### src/rtl/mips_fetch_pkg.sv
// Shared fetch definitions: FSM state encoding,
// reset PC and the NOP word used for misaligned fetches.
package mips_fetch_pkg;

  typedef enum logic [2:0] {
    ST_IDLE,
    ST_REQ,
    ST_WAIT,
    ST_HOLD,
    ST_DROP
  } fetch_state_t;

  localparam logic [31:0] FETCH_RESET_PC = 32'h0000_3000;
  localparam logic [31:0] INSTR_NOP      = 32'h0000_0000;

endpackage

### src/rtl/ifu_fetch_ctrl.sv
// Fetch controller: owns the PC, issues one imem request at a time
// and hands each fetched word to decode over a valid/ready channel.
// Ports: clk/reset (async, active low); next_pc/redirect/redirect_pc
// in; pc out; imem req (valid/ready/addr) and rsp (valid/data);
// decode channel (instr_valid/instr_ready/instr/instr_pc/misalign).
module ifu_fetch_ctrl
  import mips_fetch_pkg::*;
#(
  parameter logic [31:0] RESET_PC = FETCH_RESET_PC
) (
  input  logic        clk,
  input  logic        reset,
  input  logic [31:0] next_pc,
  input  logic        redirect,
  input  logic [31:0] redirect_pc,
  output logic [31:0] pc,
  output logic        imem_req_valid,
  input  logic        imem_req_ready,
  output logic [31:0] imem_addr,
  input  logic        imem_rsp_valid,
  input  logic [31:0] imem_rsp_data,
  output logic        instr_valid,
  input  logic        instr_ready,
  output logic [31:0] instr,
  output logic [31:0] instr_pc,
  output logic        misalign
);

  fetch_state_t state_q, state_d;
  logic [31:0]  pc_q, pc_d;
  logic [31:0]  instr_q, instr_d;
  logic [31:0]  ipc_q, ipc_d;
  logic         mis_q, mis_d;
  logic         pc_bad;
  logic         req_hs;

  assign pc_bad = (pc_q[1:0] != 2'b00);

  // A misaligned PC never reaches memory.
  assign imem_req_valid = (state_q == ST_REQ) && !pc_bad;
  assign req_hs         = imem_req_valid && imem_req_ready;
  assign imem_addr      = pc_q;
  assign pc             = pc_q;
  assign instr_valid    = (state_q == ST_HOLD);
  assign instr          = instr_q;
  assign instr_pc       = ipc_q;
  assign misalign       = mis_q;

  always_comb begin
    state_d = state_q;
    pc_d    = pc_q;
    instr_d = instr_q;
    ipc_d   = ipc_q;
    mis_d   = mis_q;
    unique case (state_q)
      ST_IDLE: state_d = ST_REQ;
      ST_REQ: begin
        if (pc_bad) begin
          instr_d = INSTR_NOP;
          ipc_d   = pc_q;
          mis_d   = 1'b1;
          state_d = ST_HOLD;
        end else if (redirect) begin
          pc_d    = redirect_pc;
          state_d = req_hs ? ST_DROP : ST_REQ;
        end else if (req_hs) begin
          state_d = ST_WAIT;
        end
      end
      ST_WAIT: begin
        if (redirect) begin
          pc_d    = redirect_pc;
          // Response already drained this cycle: refetch directly.
          state_d = imem_rsp_valid ? ST_REQ : ST_DROP;
        end else if (imem_rsp_valid) begin
          instr_d = imem_rsp_data;
          ipc_d   = pc_q;
          mis_d   = 1'b0;
          state_d = ST_HOLD;
        end
      end
      ST_HOLD: begin
        if (redirect) begin
          pc_d    = redirect_pc;
          state_d = ST_REQ;
        end else if (instr_ready) begin
          pc_d    = next_pc;
          state_d = ST_REQ;
        end
      end
      ST_DROP: begin
        if (redirect) pc_d = redirect_pc;
        if (imem_rsp_valid) state_d = ST_REQ;
      end
      default: state_d = ST_IDLE;
    endcase
  end

  always_ff @(posedge clk or negedge reset) begin
    if (!reset) begin
      state_q <= ST_IDLE;
      pc_q    <= RESET_PC;
      instr_q <= INSTR_NOP;
      ipc_q   <= 32'h0;
      mis_q   <= 1'b0;
    end else begin
      state_q <= state_d;
      pc_q    <= pc_d;
      instr_q <= instr_d;
      ipc_q   <= ipc_d;
      mis_q   <= mis_d;
    end
  end

endmodule

### config.mk
export PLATFORM = ihp-sg13g2
export DESIGN_NAME = ifu_fetch_ctrl
export DESIGN_NICKNAME = d
export VERILOG_FILES = /design/src/rtl/mips_fetch_pkg.sv /design/src/rtl/ifu_fetch_ctrl.sv
export SDC_FILE = /design/constraint.sdc
export NUM_CORES = 1
export LEC_CHECK = 0
export BUFFER_PORTS_ARGS = -buffer_cell sg13g2_buf_2
export CAP_MARGIN = 20
export CORE_UTILIZATION = 35
export DETAILED_ROUTE_END_ITERATION = 8
export MAX_ROUTING_LAYER = Metal4
export PLACE_DENSITY = 0.73
export SYNTH_ARGS = -nofsm -noshare
export SYNTH_HDL_FRONTEND = slang
export SYNTH_SLANG_ARGS = --single-unit
### constraint.sdc
create_clock -name clk -period 2 [get_ports clk]
set_clock_uncertainty 0.15 [all_clocks]
set_input_delay 0.1 -clock clk [delete_from_list [all_inputs] [get_ports clk]]
set_output_delay 0.1 -clock clk [all_outputs]
set_load 0.05 [all_outputs]
==> run_results.csv, run 1 <==
group,metric,value,unit
timing,fmaxAchievable,532,MHz
timing,timing.final.hold_violations,0,
floorplan,nWellTaps,0,
layout,drive_gt1_share,37.0,%
timing,period_share,93.9,%
drt,routed-wl-metal4,270,µm
clock_network,cts_root_buf,"buf_8",
floorplan,ios,233,
global_routing,gr-total-overflow,0,
yosys,ys_types,24,
drt,metal2_length,11.5,mm
setup_path,crit_path_start_kind,"flip-flop",
pwr,ir_worst_vdd,10.4,mV
yosys,ys_seq_elements,100,
layout,fillCellCount,1175,
outcome,violations,"max-fanout violations",
clock_network,cts-resized-gates,0,
timing,rsz0062_at_grt,"false",
timing,setup_viol,0,
yosys,yosys.area_share.simple,6.31,%
global_routing,grt_max_degree,17,
clock_network,cts_tree,"done",
yosys,synth.net_count,455,
global_routing,grt_pass1_vias,4238,
clock_network,clk_path_buf_depth,2,
clock_network,htree_num_levels,4,
floorplan,dieWidth,191,µm
outcome,status,"finished with violations",
yosys,synth.area.top_cells,"dfrbpq_1 (57%), mux2_1 (27%), buf_8 (3.9%)",
place,dp_hpwl,16.3,mm
timing,holdWs,0.0256,ns
min_path,hp-class,"input pin to flip-flop",
drt,finalWirelength,22.4,mm
setup_path,crit_type,"flip-flop to flip-flop",
layout,final_cell_mix,"buf_2 (238), mux2_1 (126), dlygate4sd3_1 (101)",
floorplan,die_h,191,µm
timing,drv_fanout,1,
yosys,synth_compound_area_share,1.70,%
drt,drc,0,
layout,nets,806,
timing,worstMarginPinSlew,0.372,ns
drt,initialDrtViolationCount,169,
timing,finalCriticalPeriod,1.88,ns
yosys,seq_area_frac_synth,57.3,%
yosys,synth-xor-area-share,0,%
drt,vias,3799,
place,place.port_buffers,232,
drt,dr_wl_metal3,10.6,mm
pwr,p_leak,801,nW
yosys,netlist_area,8540,µm²
yosys,syn_inst,353,
floorplan,start_util,36.3,%
clock_network,clkSinkCount,100,
global_routing,grt_pass1_wl,32.8,mm
yosys,synth.avg_cell_area,24.2,µm²
flow_run,maxCapViolations,0,
yosys,muxShareOfSynthArea,26.8,%
global_routing,antenna_found_initial,0,
drt,ant_nets,0,
setup_path,worstPathArrival,1.90,ns
yosys,yosysWarningCount,1,
timing,drv_slew,0,
floorplan,coreArea,23500,µm²
layout,diodes,0,
clock_network,clk_pin_slew,0.03,ns
yosys,synth_comb_area_leader,"multiplexers",
drt,via_per_inst,5.32,
clock_network,cts-buffers-inserted,17,
drt,firstDrtPassIters,4,
clock_network,clock_latency,0.29,ns
setup_path,cp.required,2.02,ns
layout,area_delta_synth_final,50.7,%
drt,wl_per_cell,31.4,µm
global_routing,grt_use_total,11.1,%
floorplan,fp.dieArea,36600,µm²
floorplan,std_cell_rows,40,
yosys,synth_top_area_cell,"dfrbpq_1",
yosys,synth_top_area_share,57.3,%
setup_path,cp_max_fo,8,
layout,mostFrequentLayoutCell,"buf_2",
setup_path,cp-end-kind,"flip-flop",
pwr,powerDensity,883,nW/µm²
timing,tns,0,ns
place,place.gp.congestion,0.782,
timing,slew_headroom,85.2,%
[synthesized netlist by cell type, drive strengths merged]
library cell  instances
mux2                126
dfrbpq              100
buf                  52
and2                 33
nor2b                 6
nor2                  5
o21ai                 5
nand2                 4
nand2b                4
a21oi                 3
a22oi                 3
inv                   3
a21o                  2
and3                  2
nor3                  2
a221oi                1
nand3                 1
or2                   1
[worst max-delay path: stages, from the launching register on]
cell	delay [ns]
dfrbpq_1	0.23
buf_1	0.14
nor2b_2	0.18
nand2_2	0.10
buf_4	0.11
buf_1	0.18
mux2_1	0.17
dlygate4sd3_1	0.39
mux2_1	0.11
[report_power, final]
part	switching (mW)	internal, mW
Clock	0.616	1.21
Combinational	3.06	2.16
Sequential	0.402	3.91
Total	4.08	7.28
[cell families after synthesis]
family                 after synthesis
AO/OA/AOI/OAI                       14
buffers and inverters               55
flip-flops                         100
multiplexers                       126
AND/OR/NAND/NOR                     58
[sequential cells by signal, indices dropped and copies added (netlist names)]
| register | count |
|---|---|
| imem_addr | 32 |
| instr_pc | 32 |
| instr | 32 |
| state_q | 3 |
| misalign | 1 |
[what timing repair did]
item	CTS	global route
endpoints found under the setup margin	0	11
setup buffers	0	4
hold endpoints to repair	67	0
hold buffers	101	0
[final cells by class]
cell class,instances,area (µm²),area share (%)
flip-flops and latches,100,4900,38.0
repair buffers,384,4170,32.4
multi-input cells,198,2970,23.1
clock buffers,17,749,5.82
clock inverters,12,65.3,0.507
inverters,3,16.3,0.127
[stage by stage]
stage	util [%]	setup WS (ns)	cell area [µm²]	total power, mW	std cells
after floorplan	-	0.696	8540	8.21	353
after global placement	44.1	0.460	10400	9.22	580
after detailed placement	44.1	0.400	10400	9.31	580
after CTS	54.6	0.0551	12800	11.4	710
after global routing	54.8	0.0176	12900	11.8	714
final	54.8	0.121	12900	11.4	714
[metal layers]
layer	vias up	track usage, %	share of wire [%]
Metal4	0	0.0609	1.2
Metal1	1981	-	-
Metal5	-	-	0
Metal2	1783	19.1	51
Metal3	35	13.5	47
[worst paths after layout]
path | from | end | slack (ns) | cells past startpoint
setup / recovery | state_q[0] | imem_addr[11] | 0.12 | 8
hold / removal | redirect | state_q[2] | 0.03 | 4
setup reg to reg | state_q[0] | imem_addr[11] | 0.12 | 8
hold reg to reg | misalign | misalign | 0.15 | 2
max in group asynchronous | reset | instr[15] | 1.23 | 4
min in group asynchronous | reset | instr_pc[22] | 0.07 | 2
Note: power is estimated with default switching activity, not from simulation.
==> run 2, diff against run 1 <==
MAX_ROUTING_LAYER = default   (was Metal4)
==> run_results.csv, run 2 (same netlist as run 1, synthesis figures left out) <==
group,metric,value,unit
layout,drive_gt1_share,37.0,%
timing,holdWs,0.0251,ns
setup_path,crit_path_start_kind,"flip-flop",
clock_network,cts-resized-gates,0,
drt,drc,0,
timing,period_share,93.7,%
pwr,p_leak,801,nW
floorplan,dieWidth,191,µm
place,place.gp.congestion,0.620,
layout,fin_cells,714,
timing,slew_headroom,84.9,%
drt,finalWirelength,22.4,mm
global_routing,grt_pass1_vias,4208,
global_routing,grt_use_total,8.02,%
place,dp_cells,580,
drt,initialDrtViolationCount,183,
timing,rsz0062_at_grt,"false",
drt,wl_per_cell,31.4,µm
clock_network,htree_num_levels,4,
timing,tns,0,ns
pwr,ir_worst_vdd,10.4,mV
min_path,hp-class,"input pin to flip-flop",
global_routing,grt_max_degree,17,
clock_network,clock_latency,0.29,ns
layout,diodes,0,
floorplan,ios,233,
outcome,status,"finished with violations",
flow_run,maxCapViolations,0,
floorplan,coreArea,23500,µm²
layout,utilization,54.8,%
pwr,powerDensity,883,nW/µm²
floorplan,fp.dieArea,36600,µm²
timing,fmaxAchievable,533,MHz
timing,setup_viol,0,
place,dp_hpwl,16.3,mm
layout,mostFrequentLayoutCell,"buf_2",
drt,firstDrtPassIters,4,
layout,area_delta_synth_final,50.7,%
place,place.port_buffers,232,
floorplan,nWellTaps,0,
drt,via_per_inst,5.34,
global_routing,antenna_found_initial,0,
global_routing,grt_pass1_wl,32.7,mm
timing,drv_fanout,1,
timing,timing.final.hold_violations,0,
clock_network,cts_tree,"done",
clock_network,clk_path_buf_depth,2,
layout,nets,806,
drt,ant_nets,0,
outcome,violations,"max-fanout violations",
setup_path,cp-end-kind,"flip-flop",
setup_path,worstPathArrival,1.90,ns
floorplan,std_cell_rows,40,
timing,finalCriticalPeriod,1.87,ns
clock_network,clk_pin_slew,0.03,ns
clock_network,cts_root_buf,"buf_8",
drt,vias,3813,
layout,final_cell_mix,"buf_2 (238), mux2_1 (126), dlygate4sd3_1 (101)",
setup_path,cp.required,2.02,ns
setup_path,crit_type,"flip-flop to flip-flop",
timing,drv_slew,0,
global_routing,gr-total-overflow,0,
clock_network,clkSinkCount,100,
layout,layout.cell_area.non_filler,12900,µm²
timing,worstMarginPinSlew,0.377,ns
place,dpl_cell_area,10400,µm²
clock_network,cts-buffers-inserted,17,
setup_path,cp_max_fo,8,
floorplan,start_util,36.3,%
floorplan,die_h,191,µm
-- run 2: cell counts in the layout (fill, tap and decap cells not counted) --
No cell type changed its count.
-- run 2: final cells by class --
cell class                 count  area, µm²
fill                        1175      10600
multi-input combinational    198       2970
clock inverter                12       65.3
timing repair buffer         384       4170
clock buffer                  17        749
inverter                       3       16.3
sequential                   100       4900
-- run 2: report_power, final --
group	switching (mW)	total, mW	internal [mW]
Sequential	0.405	4.32	3.91
Combinational	3.06	5.22	2.16
Clock	0.616	1.83	1.21
Total	4.08	11.4	7.28
-- run 2: metal layers --
| metal | vias to the layer above | wire length [µm] | track usage (%) | share of wire, % |
|---|---|---|---|---|
| Metal5 | - | 0 | 0 | 0 |
| Metal4 | 0 | 282 | 0.0365 | 1.3 |
| Metal3 | 54 | 10600 | 13.5 | 47 |
| Metal2 | 1779 | 11500 | 19.1 | 51 |
| Metal1 | 1980 | - | - | - |
-- run 2: path summary, 6_finish.rpt --
kind | from | endpoint | slack, ns | cells past startpoint
hold reg to reg | state_q[2] | state_q[0] | 0.15 | 1
setup reg to reg | state_q[0] | imem_addr[11] | 0.13 | 8
max in group asynchronous | reset | instr[15] | 1.23 | 4
setup / recovery | state_q[0] | imem_addr[11] | 0.13 | 8
min in group asynchronous | reset | instr_pc[22] | 0.07 | 2
hold / removal | redirect | state_q[2] | 0.03 | 4
-- run 2: worst max-delay path: stages, from the launching register on --
cell,delay (ns)
dfrbpq_1,0.23
buf_1,0.14
nor2b_2,0.18
nand2_2,0.10
buf_4,0.11
buf_1,0.18
mux2_1,0.17
dlygate4sd3_1,0.39
mux2_1,0.11
-- run 2: repair_timing --
action | in CTS | in global routing
setup buffers | 0 | 4
endpoints found under the hold margin | 67 | 0
hold buffers | 101 | 0
endpoints found under the setup margin | 0 | 11
-- run 2: through the flow --
stage,total power [mW],setup WS (ns)
detailed placement,9.31,0.400
floorplan,8.21,0.696
global placement,9.22,0.460
CTS,11.4,0.0551
finish,11.4,0.125
global route,11.8,0.0183
==> run 3, diff against run 2 <==
BUFFER_PORTS_ARGS = default   (was -buffer_cell sg13g2_buf_2)
DONT_BUFFER_PORTS = 1   (was default)
PLACE_DENSITY = 0.62   (was 0.73)
==> run_results.csv, run 3 (same netlist as run 1, synthesis figures left out) <==
group,metric,value,unit
timing,finalCriticalPeriod,1.84,ns
setup_path,cp.required,2.03,ns
timing,tns,0,ns
setup_path,worst_path_most_repeated_cell,"mux2_1",
timing,finalWorstSetupSlack,0.155,ns
clock_network,cts_root_buf,"buf_8",
floorplan,coreArea,23500,µm²
setup_path,reg2reg_setup_slack,0.16,ns
setup_path,r2r-start,"state_q[0]",
drt,firstDrtPassIters,4,
timing,worstMarginPinSlew,0.510,ns
flow_run,maxCapViolations,0,
floorplan,start_util,36.3,%
floorplan,nWellTaps,0,
layout,diodes,0,
pwr,ir_worst_vdd,8.53,mV
drt,drc,0,
floorplan,die_h,191,µm
drt,wl_per_cell,38.9,µm
layout,utilization,45.6,%
clock_network,clk_path_buf_depth,2,
setup_path,cp_top_family,"buffers and inverters",
timing,period_share,92.2,%
timing,drv_fanout,2,
clock_network,clock_latency,0.30,ns
global_routing,grt_use_total,6.71,%
global_routing,antenna_found_initial,0,
setup_path,startpoint,"state_q[0]",
clock_network,htree_num_levels,4,
pwr,p_leak,907,nW
timing,fmaxAchievable,542,MHz
layout,mostFrequentLayoutCell,"mux2_1",
setup_path,path_buf_inv,3,
min_path,holdPathStages,2,
drt,initialDrtViolationCount,126,
min_path,hp-class,"input pin to flip-flop",
timing,timing.final.hold_violations,0,
layout,final_cell_mix,"mux2_1 (126), dlygate4sd3_1 (103), dfrbpq_1 (100)",
floorplan,fp.dieArea,36600,µm²
timing,setup_viol,0,
floorplan,dieWidth,191,µm
place,place.gp.congestion,0.583,
clock_network,cts-buffers-inserted,17,
floorplan,ios,233,
clock_network,clk_pin_slew,0.03,ns
layout,nets,560,
drt,finalWirelength,18.2,mm
setup_path,crit_type,"flip-flop to flip-flop",
outcome,violations,"max-fanout violations",
layout,layout.cell_area.non_filler,10700,µm²
setup_path,cp-end-kind,"flip-flop",
layout,drive_gt1_share,7.05,%
setup_path,cp_slowest_stage_delay,0.39,ns
setup_path,crit_path_start_kind,"flip-flop",
global_routing,grt_pass1_wl,26.7,mm
outcome,status,"finished with violations",
setup_path,path_depth,7,
clock_network,cts_tree,"done",
place,pre_cts_slack,0.342,ns
setup_path,endpoint,"imem_addr[25]",
drt,vias,2923,
timing,rsz0062_at_grt,"false",
place,dpl_cell_area,8140,µm²
layout,fillCellCount,1260,
setup_path,reg2reg_depth,7,
drt,ant_nets,0,
setup_path,worstPathArrival,1.88,ns
setup_path,r2r_end,"imem_addr[25]",
clock_network,clkSinkCount,100,
layout,area_delta_synth_final,25.4,%
pwr,power.total,10.4,mW
drt,via_per_inst,6.25,
global_routing,gr-total-overflow,0,
timing,slew_headroom,79.7,%
pwr,powerDensity,973,nW/µm²
place,place.port_buffers,0,
timing,drv_slew,0,
setup_path,cp_max_fo,8,
global_routing,grt_max_degree,101,
global_routing,grt_pass1_vias,3159,
place,dp_hpwl,12.8,mm
floorplan,std_cell_rows,40,
setup_path,cp_slowest_cell,"dlygate4sd3_1",
setup_path,cp_cell_sequence,"nor2b_2 > nand2_2 > buf_2 > buf_1 > mux2_1 > dlygate4sd3_1 > mux2_1",
## run 3: changes by cell type in the layout (fill, tap and decap cells not counted), sizes merged
| cell | change |
|---|---|
| buf | -248 |
| dlygate4sd3 | +2 |
## run 3: layer usage
layer	GRT usage, %	wire length, µm	up-vias
Metal4	0.0731	142	4
Metal1	-	-	1490
Metal5	0	25	-
Metal2	15.5	9220	1380
Metal3	11.6	8810	49
## run 3: worst reg2reg max path: stages, from the launching register on
cell	delay (ns)
dfrbpq_1	0.24
nor2b_2	0.22
nand2_2	0.13
buf_2	0.13
buf_1	0.19
mux2_1	0.18
dlygate4sd3_1	0.39
mux2_1	0.11
## run 3: final cells by class
type / count / area (µm²) / area share [%]
sequential: 100 / 4900 / 45.7
multi-input combinational: 198 / 2970 / 27.7
timing repair buffer: 138 / 2020 / 18.8
clock buffer: 17 / 749 / 6.99
clock inverter: 12 / 65.3 / 0.610
inverter: 3 / 16.3 / 0.152
## run 3: timing repair
item / CTS / global route
gates resized for setup: 0 / 0
setup buffers: 0 / 4
hold buffers: 102 / 2
endpoints found under the hold margin: 168 / 100
endpoints found under the setup margin: 0 / 5
## run 3: through the flow
| stage | hold slack [ns] | cells |
|---|---|---|
| 3_3_place_gp | 0.0831 | 331 |
| 6_report | 0.0838 | 468 |
| 2_1_floorplan | 0.0470 | 353 |
| 4_1_cts | -0.236 | 462 |
| 5_1_grt | 0.133 | 468 |
| 3_5_place_dp | 0.0837 | 331 |
## run 3: worst min path at each step
stage                               from            to  slack (ns)
after floorplan                    reset  imem_addr[0]        0.05
after global placement    imem_rsp_valid    state_q[0]        0.08
after detailed placement  imem_rsp_valid    state_q[0]        0.08
after CTS                          reset  instr_pc[14]       -0.24
after global routing            redirect  imem_addr[0]        0.13
final                           redirect  imem_addr[0]        0.08
## run 3: where the power goes
part | total (mW) | internal [mW] | switching (mW)
clock network | 1.82 | 1.22 | 0.605
registers | 6.15 | 3.92 | 2.23
logic | 2.46 | 1.52 | 0.944
total | 10.4 | 6.65 | 3.78
